--- src/rtl/control_estados.sv ---
// -----------------------------------------------------------------------------
// control_estados -- game-phase sequencer for the hero game.
//
// Owns the phase code `presente` (which is also the FSM state register, so it
// doubles as the state debug view) and decides when the power-up greeting,
// hero selection, play and game-over phases start and end.
//
// Optional feature macro: PAUSE_EN
//   defined   -> KEY_PAUSE toggles JUEGO <-> PAUSA (code 4)
//   undefined -> no PAUSA state, KEY_PAUSE ignored in JUEGO
//
// Ports:
//   clk            in   system clock (27 MHz)
//   rst_n          in   asynchronous active-low reset
//   encendido      in   power switch, asynchronous level (synchronized here)
//   keypad_pressed in   keypad press level, asynchronous (synchronized here)
//   key[4:0]       in   key code, valid while keypad_pressed=1
//   cambio         in   menu flag: a non-zero hero is selected
//   heroe[2:0]     in   hero index currently shown by the menu
//   fin_juego      in   one-cycle game-over pulse from the game core
//   presente[3:0]  out  phase: 0 APAGADO,1 HOLA,2 PERSONAJE,3 JUEGO,4 PAUSA,5 FIN
//   heroe_conf[2:0] out hero latched at confirmation, 0 when none
//   inicio_juego   out  one-cycle pulse on entry to JUEGO from PERSONAJE
//
// No valid/ready handshakes here: keypad events are edge-detected levels and
// fin_juego / inicio_juego are single-cycle pulses.
// -----------------------------------------------------------------------------
module control_estados #(
    parameter int unsigned HOLA_TICKS  = 54_000_000,
    parameter int unsigned INACT_TICKS = 270_000_000,
    parameter int unsigned FIN_TICKS   = 81_000_000,
    parameter logic [4:0]  KEY_CONFIRM = 5'd13,
    parameter logic [4:0]  KEY_BACK    = 5'd14,
    parameter logic [4:0]  KEY_PAUSE   = 5'd15
) (
    input  logic       clk,
    input  logic       rst_n,
    input  logic       encendido,
    input  logic       keypad_pressed,
    input  logic [4:0] key,
    input  logic       cambio,
    input  logic [2:0] heroe,
    input  logic       fin_juego,
    output logic [3:0] presente,
    output logic [2:0] heroe_conf,
    output logic       inicio_juego
);

    typedef enum logic [3:0] {
        APAGADO   = 4'd0,
        HOLA      = 4'd1,
        PERSONAJE = 4'd2,
        JUEGO     = 4'd3,
`ifdef PAUSE_EN
        PAUSA     = 4'd4,
`endif
        FIN       = 4'd5
    } estado_t;

    // Timer reload values: a state entered with TICKS-1 and leaving on
    // timer==0 spends exactly TICKS cycles in that state.
    localparam logic [31:0] HOLA_LOAD  = 32'(HOLA_TICKS - 1);
    localparam logic [31:0] INACT_LOAD = 32'(INACT_TICKS - 1);
    localparam logic [31:0] FIN_LOAD   = 32'(FIN_TICKS - 1);

    estado_t     estado;
    logic [31:0] timer;

    logic enc_s1, enc_s2;
    logic kp_s1, kp_s2, kp_d;
    logic pe;
    logic expira;

    // Two-flop synchronizers plus one delay flop for keypad edge detection.
    always_ff @(posedge clk or negedge rst_n) begin
        if (!rst_n) begin
            enc_s1 <= 1'b0;
            enc_s2 <= 1'b0;
            kp_s1  <= 1'b0;
            kp_s2  <= 1'b0;
            kp_d   <= 1'b0;
        end else begin
            enc_s1 <= encendido;
            enc_s2 <= enc_s1;
            kp_s1  <= keypad_pressed;
            kp_s2  <= kp_s1;
            kp_d   <= kp_s2;
        end
    end

    // One pulse per press; `key` has long settled by the time the press level
    // emerges from the synchronizer, so it is sampled directly on this cycle.
    assign pe     = kp_s2 & ~kp_d;
    assign expira = (timer == 32'd0);

    assign presente = estado;

    always_ff @(posedge clk or negedge rst_n) begin
        if (!rst_n) begin
            estado       <= APAGADO;
            heroe_conf   <= 3'd0;
            inicio_juego <= 1'b0;
            timer        <= 32'd0;
        end else begin
            inicio_juego <= 1'b0;
            if (!enc_s2) begin
                // Power off overrides every other condition, from any state.
                estado     <= APAGADO;
                heroe_conf <= 3'd0;
                timer      <= 32'd0;
            end else begin
                case (estado)
                    APAGADO: begin
                        estado <= HOLA;
                        timer  <= HOLA_LOAD;
                    end

                    HOLA: begin
                        if (pe || expira) begin
                            estado <= PERSONAJE;
                            timer  <= INACT_LOAD;
                        end else begin
                            timer <= timer - 32'd1;
                        end
                    end

                    PERSONAJE: begin
                        // A press wins over an expiry landing on the same cycle.
                        if (pe) begin
                            if (key == KEY_CONFIRM && cambio) begin
                                estado       <= JUEGO;
                                heroe_conf   <= heroe;
                                inicio_juego <= 1'b1;
                                timer        <= 32'd0;
                            end else if (key == KEY_BACK) begin
                                estado <= HOLA;
                                timer  <= HOLA_LOAD;
                            end else begin
                                // Includes confirm without a selected hero.
                                timer <= INACT_LOAD;
                            end
                        end else if (expira) begin
                            estado <= HOLA;
                            timer  <= HOLA_LOAD;
                        end else begin
                            timer <= timer - 32'd1;
                        end
                    end

                    JUEGO: begin
                        if (fin_juego) begin
                            estado <= FIN;
                            timer  <= FIN_LOAD;
                        end
`ifdef PAUSE_EN
                        else if (pe && key == KEY_PAUSE) begin
                            estado <= PAUSA;
                        end
`endif
                    end

`ifdef PAUSE_EN
                    PAUSA: begin
                        if (fin_juego) begin
                            estado <= FIN;
                            timer  <= FIN_LOAD;
                        end else if (pe && key == KEY_PAUSE) begin
                            // Resume: no start pulse, hero kept.
                            estado <= JUEGO;
                        end
                    end
`endif

                    FIN: begin
                        if (expira) begin
                            estado     <= PERSONAJE;
                            heroe_conf <= 3'd0;
                            timer      <= INACT_LOAD;
                        end else begin
                            timer <= timer - 32'd1;
                        end
                    end

                    default: begin
                        estado     <= APAGADO;
                        heroe_conf <= 3'd0;
                        timer      <= 32'd0;
                    end
                endcase
            end
        end
    end

endmodule

--- config.mk ---
export PLATFORM = asap7
export DESIGN_NAME = control_estados
export DESIGN_NICKNAME = d
export VERILOG_FILES = /design/src/rtl/control_estados.sv
export SDC_FILE = /design/constraint.sdc
export NUM_CORES = 1
export LEC_CHECK = 0
export BUFFER_PORTS_ARGS = -buffer_cell BUFx2_ASAP7_75t_R
export CAP_MARGIN = 20
export CORE_UTILIZATION = 56
export CORNER = TC
export DETAILED_ROUTE_END_ITERATION = 10
export GPL_TIMING_DRIVEN = 0
export HOLD_SLACK_MARGIN = 6.0
export PLACE_DENSITY = 0.76
export SLEW_MARGIN = 20
export SYNTH_ARGS = -nofsm -noshare
export SYNTH_HDL_FRONTEND = slang
export SYNTH_SLANG_ARGS = --single-unit
--- constraint.sdc ---
# times in ps, capacitances in fF
create_clock -name clk -period 460 [get_ports clk]
set_input_delay 46 -clock clk [delete_from_list [all_inputs] [get_ports clk]]
set_output_delay 46 -clock clk [all_outputs]
set_load 1 [all_outputs]
== Word level (Yosys, flattened, before mapping) ==
Cells that the tools add are included.

* Bitwise logic cells: 2
* Add/subtract/negate cells: 1
* Equality and inequality tests: 14
* Reductions and logical operators: 7
* Muxes and demuxes: 27

{| class="wikitable"
|+ Operator list
! cell !! count
|-
| $mux W32 || 6
|-
| $pmux W32 S5 || 1
|-
| $mux W29 || 2
|-
| $logic_not A32 Y1 || 1
|-
| $mux W4 || 8
|-
| $sub A32 B1 Y32 const B || 1
|-
| $pmux W4 S5 || 1
|-
| $ne A3 B3 Y1 const B || 5
|-
| $mux W3 || 4
|-
| $eq A5 B4 Y1 const B || 2
|-
| $pmux W3 S3 || 1
|-
| $eq A4 B2 Y1 const B || 2
|-
| $ne A5 B5 Y1 const B || 1
|-
| $reduce_and A5 Y1 || 1
|-
| $eq A4 B1 Y1 const B || 1
|-
| $eq A4 B3 Y1 const B || 1
|-
| $logic_not A4 Y1 || 1
|-
| $mux W1 || 4
|-
| $ne A4 B4 Y1 const B || 1
|-
| $reduce_and A4 Y1 || 1
|-
| $reduce_or A3 Y1 || 1
|-
| $ne A2 B2 Y1 const B || 1
|-
| $and A1 B1 Y1 || 1
|-
| $logic_and A1 B1 Y1 || 1
|-
| 2 further kinds || 2
|}

* Logic and storage cells: 60
* Output and inout port bits: 8
* Input bits: 14
* Register bits after elaboration: 45

== Depth between registers and ports, before layout ==
Gate-level depths: netlist of run 1.

* Depth after elaboration: 6
* Depth in mapped cells: 8

== Worst setup path before layout of run 1 ==
Ideal clock, no wire load.

* Path kind: flip-flop to flip-flop
* From: register timer[22]
* To: register heroe_conf[0]
* Data arrival time: 302.9 ps
* Setup slack: 129.1 ps
* Data required time: 432.0 ps
* Stages on the path, launching flop included: 8
* Cell sequence: DFFASRHQNx1 AND5x1 AND5x2 NAND3x2 AO221x2 BUFx2 OR3x1 AOI21x1

* Cells in the longest elaborated chain, start to end: 3

{| class="wikitable"
|+ RTL lines
! what !! line !! source
|-
| start, declared || 67 || <nowiki>logic [31:0] timer;</nowiki>
|-
| start signal, assigned || 123 || <nowiki>timer <= timer - 32'd1;</nowiki>
|-
| start signal, assigned || 146 || <nowiki>timer <= timer - 32'd1;</nowiki>
|-
| start signal, assigned || 180 || <nowiki>timer <= timer - 32'd1;</nowiki>
|-
| $logic_not A32 Y1 || 94 || <nowiki>assign expira = (timer == 32'd0);</nowiki>
|-
| $ne A3 B3 Y1 (no source line) || -- ||
|-
| $reduce_and A4 Y1 (no source line) || -- ||
|-
| end signal, assigned || 132 || <nowiki>heroe_conf <= heroe;</nowiki>
|-
| end, declared || 45 || <nowiki>output logic [2:0] heroe_conf,</nowiki>
|}

No other way between the ends.
A chain may end at the register's enable or synchronous reset.

== Final worst setup path of run 1 ==
Same ends and word-level chain as after synthesis.

==> impl_metrics.yaml, run 1 <==
yosys:
  yosys.area.top_type: "DFFASRHQNx1"
  synth-main-ff-cell: "DFFASRHQNx1"
  synth.most_common_cell: "DFFASRHQNx1"
  ys_seq_elements: 44
  synthCells: 311
  synth_cell_type_count: 37
  synth_seq_area_share_pct: 38.3
  syn_area_per_cell_um2: 0.140
  yosysTopAreaCellShare_pct: 38.3
  syn_area_um2: 43.6
  ys_warn_count: 1
  ys_top_cells_by_area: "DFFASRHQNx1 (38%), AO21x1 (7.8%), XNOR2x2 (4.1%), AND3x1 (3.2%), AOI21x1 (3.2%)"
  async_flop_share_pct: 100
  synth_top_cells_by_count: "DFFASRHQNx1 (44), AO21x1 (39), INVx1 (32)"
power_and_ir_drop:
  ir_drop_uv: 3270
  power.density_mw_per_mm2: 10900
  p_leak_nw: 33.2
floorplanning:
  coreArea_um2: 75.6
  dieWidth_um: 10.8
  placementRows: 32
  start_util_pct: 57.6
  die_y_um: 10.8
  die_area_um2: 117
  io-pin-count: 22
place:
  dp_hpwl_um: 643
  dp_cells: 438
  port_buffers: 20
  place.gp.congestion: 0.557
  place_ws_ps: 113
critical_path:
  path_class: "register to register"
  cp-start-kind: "register"
  cpMaxStageDelayCell: "DFFASRHQNx1"
  cp_data_required_time_ps: 495
  cp-end-kind: "register"
  crit_family: "simple AND/OR/NAND/NOR gates"
  cpPeakStageDelay_ps: 85
  crit_arrival_ps: 391
  crit_buf_inv: 1
  cp_max_fo: 8
  cp_cell_sequence: "AND5x1 -> AND5x2 -> NAND3x2 -> AO221x2 -> BUFx2 -> OR3x1 -> AOI21x1"
timing:
  tightestPinTransition_ps: 192
  max_freq_mhz: 2810
  finalCritPeriodShare_pct: 77.3
  setup_viol: 0
  fin_setup_tns_ps: 0
  hold_viol: 0
  setup_ws_ps: 104
  finClkSkew_ps: 6.41
  min_period_ps: 356
  relSlewSlack_pct: 40.0
  drv_slew: 0
  grt_setup_unrepaired: "no"
global_routing:
  track_usage_pct: 9.70
  grt_max_degree: 45
  grt_overflow: 0
  grt_pass1_vias: 3001
  grt_pass1_wl_um: 1420
clocking:
  numCtsBuffers: 5
  htreeDepth: 2
  cts.sinks: 44
  cts_resized: 0
  clock-root-buffer: "BUFx2"
  clockBufferDepth: 2
  clock_latency_ps: 55
  cts_tree: "done"
  path_clk_slew_ps: 38
drt:
  wire_per_inst_um: 1.96
  ant_nets: 0
  vias_per_cell: 7.35
  drt_iter0_drc: 140
  via_count: 3301
  drc_errors: 0
  dr.pass1.iters: 4
  drt_wl_total_um: 880
final_layout:
  drive_gt1_share_pct: 26.8
  diodes: 0
  layout.cells.non_filler: 449
  layout.nets: 399
  fin_util_pct: 65.7
  fillers: 402
  area_delta_synth_final_pct: 14.1
run:
  cap_violations: 0
run_status:
  outcome: "completed"
worst_hold_path:
  holdCritPathClass: "input port to register"
==> worst register-to-register path: stages (launching register included) <==
cell,delay [ps]
DFFASRHQNx1,85
AND5x1,57
AND5x2,54
NAND3x2,23
AO221x2,41
BUFx2,28
OR3x1,35
AOI21x1,13
==> flip-flops by register name, indices dropped and copies added (netlist names) <==
register      cells
enc_s1            1
enc_s2            1
heroe_conf        3
inicio_juego      1
kp_d              1
kp_s1             1
kp_s2             1
presente          3
timer            32
==> kinds of logic after synthesis <==
group,count (synthesis),synth area share (%)
compound gates,110,28.3
simple gates,90,21.7
buf+inv,53,7.00
flops,44,38.3
xor+xnor,12,4.45
other cells,2,0.201
==> layout by cell type, fill, tap and decap left out, drive strengths merged <==
cell	Yosys	final
AND2	13	13
AND3	16	16
AND4	10	10
AND5	12	12
AO21	39	39
AO211	1	1
AO22	8	8
AO221	6	6
AO32	8	8
AOI21	12	12
AOI211	4	4
AOI22	3	3
BUF	20	51
DFFASRHQN	44	44
INV	33	33
NAND2	13	13
NAND3	4	4
NOR2	8	8
OA21	11	11
OA211	6	6
OAI21	10	10
OAI22	2	2
OR2	2	2
OR3	6	6
OR4	4	4
OR5	2	2
TIEHI	1	44
TIELO	1	1
XNOR2	12	12
==> final timing paths <==
check                                      start  cells past startpoint                         to  slack (ps)
min in group asynchronous                  rst_n                      1            kp_s1$_DFF_PN0_          25
max in group asynchronous                  rst_n                      1      timer[16]$_DFFE_PN0P_         397
min                                     heroe[1]                      4  heroe_conf[1]$_DFFE_PN0P_          17
min reg2reg                     enc_s1$_DFF_PN0_                      1           enc_s2$_DFF_PN0_          46
max reg2reg                timer[22]$_DFFE_PN0P_                      7  heroe_conf[0]$_DFFE_PN0P_         104
max                        timer[22]$_DFFE_PN0P_                      7  heroe_conf[0]$_DFFE_PN0P_         104
==> routing by layer <==
metal,routed length [um],GRT usage [%]
M5,25,2.56
M7,0,0
M3,440,19.8
M4,76,2.00
M2,338,22.8
M6,0,0
==> where the power goes <==
part	total, mW	switching, mW	leakage [nW]	internal (mW)
Sequential	0.178	0.0424	7.01	0.136
Combinational	0.308	0.159	25.5	0.148
Clock	0.0559	0.0336	0.716	0.0223
==> timing repair <==
item	in CTS	in global routing
hold buffers	4	0
endpoints found under the hold margin	2	0
setup buffers	0	0
==> final cells by class <==
type	count	area (um2)	area share, %
multi-input cells	212	23.7	47.8
tie cells	45	1.97	3.96
well taps	64	1.87	3.76
inverters	33	1.46	2.93
flip-flops and latches	44	16.7	33.6
plain buffers	20	1.59	3.20
repair buffers	24	1.75	3.52
clock buffers	7	0.642	1.29
==> stage by stage <==
step | total power, mW | hold WS [ps] | instance area, um2
detailed placement | 0.484 | 48.3 | 48.8
CTS | 0.539 | 15.6 | 49.7
global placement | 0.480 | 48.2 | 48.8
floorplan | 0.441 | 24.8 | 45.4
finish | 0.541 | 16.6 | 49.7
global route | 0.561 | 15.8 | 49.7
No activity file was read; power rests on OpenSTA's default activity.
==> run 2, diff against run 1 <==
- ABC_AREA: not set -> 1
- CORE_UTILIZATION: 56 -> 55
- PLACE_DENSITY: 0.76 -> 0.78
- clock period: 460 -> 320 ps (I/O delays scaled with it)
==> impl_metrics.yaml, run 2 <==
global_routing:
  grt_max_degree: 45
  track_usage_pct: 9.49
  grt_pass1_wl_um: 1510
  grt_pass1_vias: 3287
  grt_overflow: 0
final_layout:
  fillers: 421
  mostFrequentLayoutCells: "NAND2x1 (53), BUFx3 (53), DFFASRHQNx1 (44), TIEHIx1 (44), BUFx2 (43)"
  layout.nets: 489
  diodes: 0
  regMostFlops: "timer"
  area_delta_synth_final_pct: 27.9
  largest_reg_flops: 32
  drive_gt1_share_pct: 37.4
place:
  port_buffers: 20
  place.gp.congestion: 0.539
  place_ws_ps: -38.4
  dp_hpwl_um: 651
clocking:
  cts.sinks: 44
  htreeDepth: 2
  clock-root-buffer: "BUFx2"
  clock_latency_ps: 60
  path_clk_slew_ps: 49
  cts_tree: "done"
  numCtsBuffers: 5
  clockBufferDepth: 2
power_and_ir_drop:
  power.density_mw_per_mm2: 17500
  p_leak_nw: 44.7
  ir_drop_uv: 5550
yosys:
  yosysTopAreaCellShare_pct: 36.4
  yosys.area.top_type: "DFFASRHQNx1"
  synth-main-ff-cell: "DFFASRHQNx1"
  synth_top_cells_by_count: "NAND2x1 (60), DFFASRHQNx1 (44), INVx1 (34)"
  syn_area_um2: 45.8
  ys_warn_count: 1
  synthCells: 336
  synth_seq_area_share_pct: 36.4
  ys_seq_elements: 44
  async_flop_share_pct: 100
  synth.most_common_cell: "NAND2x1"
  syn_area_per_cell_um2: 0.136
  synth_cell_type_count: 36
  ys_top_cells_by_area: "DFFASRHQNx1 (36%), NAND2x1 (11%), AOI21x1 (6.4%), NOR2x1 (6.1%), XOR2x2 (5.9%)"
timing:
  drv_slew: 0
  finalCritPeriodShare_pct: 98.3
  finClkSkew_ps: 7.00
  max_freq_mhz: 3180
  grt_setup_unrepaired: "yes"
  setup_viol: 0
  setup_ws_ps: 5.32
  relSlewSlack_pct: 39.5
  tightestPinTransition_ps: 194
  min_period_ps: 315
  hold_slack_ps: 13.7
  hold_viol: 0
drt:
  via_count: 3534
  drt_iter0_drc: 52
  drt_wl_total_um: 932
  wire_per_inst_um: 1.72
  vias_per_cell: 6.52
  ant_nets: 0
  dr.pass1.iters: 2
  drc_errors: 0
worst_hold_path:
  holdCritPathClass: "input port to register"
floorplanning:
  die_area_um2: 124
  coreArea_um2: 80.8
  dieWidth_um: 11.1
  io-pin-count: 22
  placementRows: 33
  die_y_um: 11.1
  start_util_pct: 56.7
critical_path:
  cp-start-kind: "register"
  path_class: "register to register"
  crit_arrival_ps: 356
  cp_data_required_time_ps: 362
  cp-end-kind: "register"
  cp_max_fo: 6
run_status:
  outcome: "completed"
run:
  cap_violations: 0
-- run 2: cell types whose count changed in the layout (fill, tap and decap cells not counted), sizes merged, moves of 13 or more --
cell / before / now
XOR2: 0 / 17
BUF: 51 / 99
AOI21: 12 / 25
NAND2: 13 / 63
NOR2: 8 / 35
AO21: 39 / 14
-- run 2: worst max-delay path, stage by stage (launching register included) --
cell         delay, ps
DFFASRHQNx1         73
BUFx3               29
INVx1               21
AND3x2              39
INVx1               12
AOI21x1             18
AOI21x1             21
NAND2x1             19
NAND2x1             17
AND2x6              31
AOI21x1             14
-- run 2: final timing paths --
kind                                          from                    end  slack (ps)  cells past startpoint
max                        presente[0]$_DFFE_PN0P_  timer[29]$_DFFE_PN0P_           5                     10
min                                 keypad_pressed        kp_s1$_DFF_PN0_          14                      4
max reg2reg                presente[0]$_DFFE_PN0P_  timer[29]$_DFFE_PN0P_           5                     10
min reg2reg                       enc_s1$_DFF_PN0_       enc_s2$_DFF_PN0_          45                      1
max in group asynchronous                    rst_n  timer[13]$_DFFE_PN0P_         260                      2
min in group asynchronous                    rst_n        kp_s1$_DFF_PN0_          17                      2
-- run 2: cells by family after synthesis --
group	count (synthesis)	share of synthesized area, %
compound gates	88	22.5
xor+xnor	22	7.70
buf+inv	44	4.93
flops	44	36.4
other cells	2	0.191
simple gates	136	28.3
-- run 2: final cells by class --
| class | count | area [um2] | area share [%] |
|---|---|---|---|
| Buffer | 5 | 0.554 | 0.945 |
| Sequential cell | 44 | 16.7 | 28.5 |
| Clock buffer | 5 | 0.365 | 0.622 |
| Tap cell | 66 | 1.92 | 3.28 |
| Tie cell | 45 | 1.97 | 3.36 |
| Multi-Input combinational cell | 246 | 27.7 | 47.2 |
| Clock inverter | 3 | 0.335 | 0.572 |
| Inverter | 39 | 1.85 | 3.16 |
| Timing Repair Buffer | 89 | 7.26 | 12.4 |
-- run 2: through the flow --
stage | TNS (ps) | cells | instance area, um2 | util (%) | power (mW)
5_1_grt | -11.7 | 542 | 58.6 | 72.5 | 1.06
6_report | 0 | 542 | 58.6 | 72.5 | 1.03
2_1_floorplan | -41.1 | 379 | 47.7 | - | 0.742
4_1_cts | 0 | 524 | 56.3 | 69.7 | 0.973
3_3_place_gp | -1000 | 465 | 51.1 | 63.2 | 0.801
3_5_place_dp | -1072 | 465 | 51.1 | 63.2 | 0.811
-- run 2: repair_timing --
action,4_1_cts,5_1_grt
hold endpoints to repair,10,1
setup buffers,36,17
setup endpoints to repair,38,28
hold buffers,15,1
gates resized for setup,7,16
pin swaps,10,11
-- run 2: routing by layer --
metal	wire (um)	track usage, %	vias up
M7	0	0	-
M5	21	1.87	0
M2	313	20.9	1943
M1	-	-	1333
M3	506	21.2	228
M6	0	0	0
M4	90	1.70	30
-- run 2: where the power goes --
group | leakage [nW] | switching, mW | total, mW | internal (mW)
combinational | 36.9 | 0.386 | 0.713 | 0.327
clock | 0.776 | 0.0620 | 0.0848 | 0.0228
sequential | 6.96 | 0.0382 | 0.229 | 0.191
total | 44.7 | 0.486 | 1.03 | 0.541
==> run 3, diff against run 2 <==
- CORE_UTILIZATION: 55 -> 56
- GPL_TIMING_DRIVEN: 0 -> 1
- PLACE_DENSITY: 0.78 -> 0.76
- clock period: 320 -> 300 ps (I/O delays scaled with it)
==> impl_metrics.yaml, run 3 (synthesis gave the netlist of run 2 again) <==
run_status:
  outcome: "finished with violations"
  violations: "setup timing"
drt:
  drt_wl_total_um: 932
  via_count: 3537
  vias_per_cell: 6.29
  drt_iter0_drc: 72
  route.m4.wl_um: 78
  dr.pass1.iters: 4
  wire_per_inst_um: 1.66
  top_layer: "M5"
  ant_nets: 0
  drc_errors: 0
  wl_m2_um: 328
  m3WireLength_um: 495
final_layout:
  regMostFlops: "timer"
  layout.cells.non_filler: 562
  largest_reg_flops: 32
  drive_gt1_share_pct: 38.1
  diodes: 0
  final_common_cell: "BUFx3"
  layout.nets: 509
  area_delta_synth_final_pct: 31.2
  mostFrequentLayoutCells: "BUFx3 (74), NAND2x1 (56), DFFASRHQNx1 (44), TIEHIx1 (44), BUFx2 (40)"
timing:
  hold_slack_ps: 8.01
  min_period_ps: 309
  hold_viol: 0
  finalCritPeriodShare_pct: 103
  finClkSkew_ps: 6.92
  relSlewSlack_pct: 36.9
  tightestPinTransition_ps: 202
  grt_setup_unrepaired: "yes"
  drv_slew: 0
  max_freq_mhz: 3230
  setup_viol: 17
  setup_ws_ps: -9.30
global_routing:
  grt_overflow: 0
  track_usage_pct: 9.57
  grt_max_degree: 45
  grt_pass1_wl_um: 1520
  grt_pass1_vias: 3319
critical_path:
  crit_buf_inv: 1
  regToRegStartpoint: "timer[8]$_DFFE_PN0P_"
  cpMaxStageDelayCell: "DFFASRHQNx1"
  critPathMostFrequentCell: "AOI21x1"
  reg2regPathDepth: 10
  cp-end-kind: "register"
  cp-start-kind: "register"
  timing.rr.end: "presente[2]$_DFFE_PN0P_"
  startpoint: "timer[8]$_DFFE_PN0P_"
  reg2reg_slack_ps: -9
  crit_arrival_ps: 348
  crit_family: "simple AND/OR/NAND/NOR gates"
  cp_cell_sequence: "NAND2x1 -> NOR2x1 -> NAND2x1 -> NOR2x2 -> AOI21x1 -> BUFx3 -> AOI211x1 -> AOI21x1 -> NOR2x1 -> AOI21x1"
  cpPeakStageDelay_ps: 72
  path_class: "register to register"
  cp_data_required_time_ps: 339
  cp_max_fo: 4
power_and_ir_drop:
  power.density_mw_per_mm2: 18800
  sw_frac_of_total_pct: 45.9
  seqPwrFrac_pct: 21.7
  p_switching_mw: 0.519
  ir_drop_uv: 6890
  p_clk_share_pct: 7.6
  p_leak_nw: 47.8
  p_int_mw: 0.611
  comb_power_share_pct: 70.7
place:
  place.gp.congestion: 0.579
  dp_cells: 520
  dp_hpwl_um: 721
  port_buffers: 20
floorplanning:
  io-pin-count: 22
  start_util_pct: 57.1
  die_area_um2: 122
  coreArea_um2: 80.4
  die_y_um: 11.0
  dieWidth_um: 11.0
  placementRows: 33
clocking:
  numCtsBuffers: 5
  clock-root-buffer: "BUFx2"
  cts_tree: "done"
  clockBufferDepth: 2
  cts.sinks: 44
  htreeDepth: 2
  path_clk_slew_ps: 47
  clock_latency_ps: 59
worst_hold_path:
  hold_depth: 4
  hold_start: "fin_juego"
  hold_path_end: "timer[25]$_DFFE_PN0P_"
  holdCritPathClass: "input port to register"
run:
  cap_violations: 0
-- run 3: repair_timing --
action / 4_1_cts / 5_1_grt
endpoints found under the hold margin: 7 / 7
resized for setup: 0 / 7
setup endpoints to repair: 20 / 27
setup buffers: 8 / 12
pin swaps: 10 / 10
hold buffers: 14 / 1
-- run 3: power groups by stage --
stage                     logic [mW]  registers, mW  clock network [mW]
after floorplan                0.524          0.273                   0
after detailed placement       0.741          0.252                   0
after global placement         0.735          0.252                   0
after CTS                      0.768          0.246              0.0870
final                          0.799          0.246              0.0859
after global routing           0.829          0.249              0.0925
-- run 3: worst reg2reg max path, stage by stage, from the launching register on --
cell         delay [ps]
DFFASRHQNx1          72
NAND2x1              27
NOR2x1               25
NAND2x1              22
NOR2x2               20
AOI21x1              20
BUFx3                23
AOI211x1             12
AOI21x1              30
NOR2x1               21
AOI21x1              16
-- run 3: worst max path at each step --
stage / endpoint / cells after the start
2_1_floorplan: timer[29]$_DFFE_PN0P_ / 10
3_3_place_gp: presente[2]$_DFFE_PN0P_ / 10
3_5_place_dp: timer[29]$_DFFE_PN0P_ / 10
4_1_cts: timer[29]$_DFFE_PN0P_ / 10
5_1_grt: timer[29]$_DFFE_PN0P_ / 10
6_report: presente[2]$_DFFE_PN0P_ / 10
-- run 3: metal layers --
| metal | track usage [%] | vias up |
|---|---|---|
| M3 | 21.0 | 205 |
| M7 | 0 | - |
| M5 | 2.49 | 0 |
| M4 | 1.38 | 33 |
| M2 | 21.5 | 1926 |
| M6 | 0 | 0 |
| M1 | - | 1373 |
-- run 3: cell type report --
| class | instances | area [um2] |
|---|---|---|
| Clock buffer | 5 | 0.365 |
| Clock inverter | 3 | 0.277 |
| Fill cell | 426 | 20.2 |
| Inverter | 39 | 1.82 |
| Multi-Input combinational cell | 246 | 27.4 |
| Sequential cell | 44 | 16.7 |
| Tap cell | 66 | 1.92 |
| Tie cell | 45 | 1.97 |
| Timing Repair Buffer | 114 | 9.75 |
-- run 3: per-stage QoR --
step | utilization (%) | instance area (um2) | setup WS [ps] | total power, mW | setup TNS [ps]
after global routing | 74.9 | 60.2 | -22.2 | 1.17 | -300
final | 74.9 | 60.2 | -9.30 | 1.13 | -72.5
after global placement | 70.0 | 56.3 | -1.25 | 0.987 | -1.90
after CTS | 73.0 | 58.6 | -14.1 | 1.10 | -127
after floorplan | - | 47.9 | -27.4 | 0.797 | -325
after detailed placement | 70.0 | 56.3 | -6.06 | 0.994 | -18.2
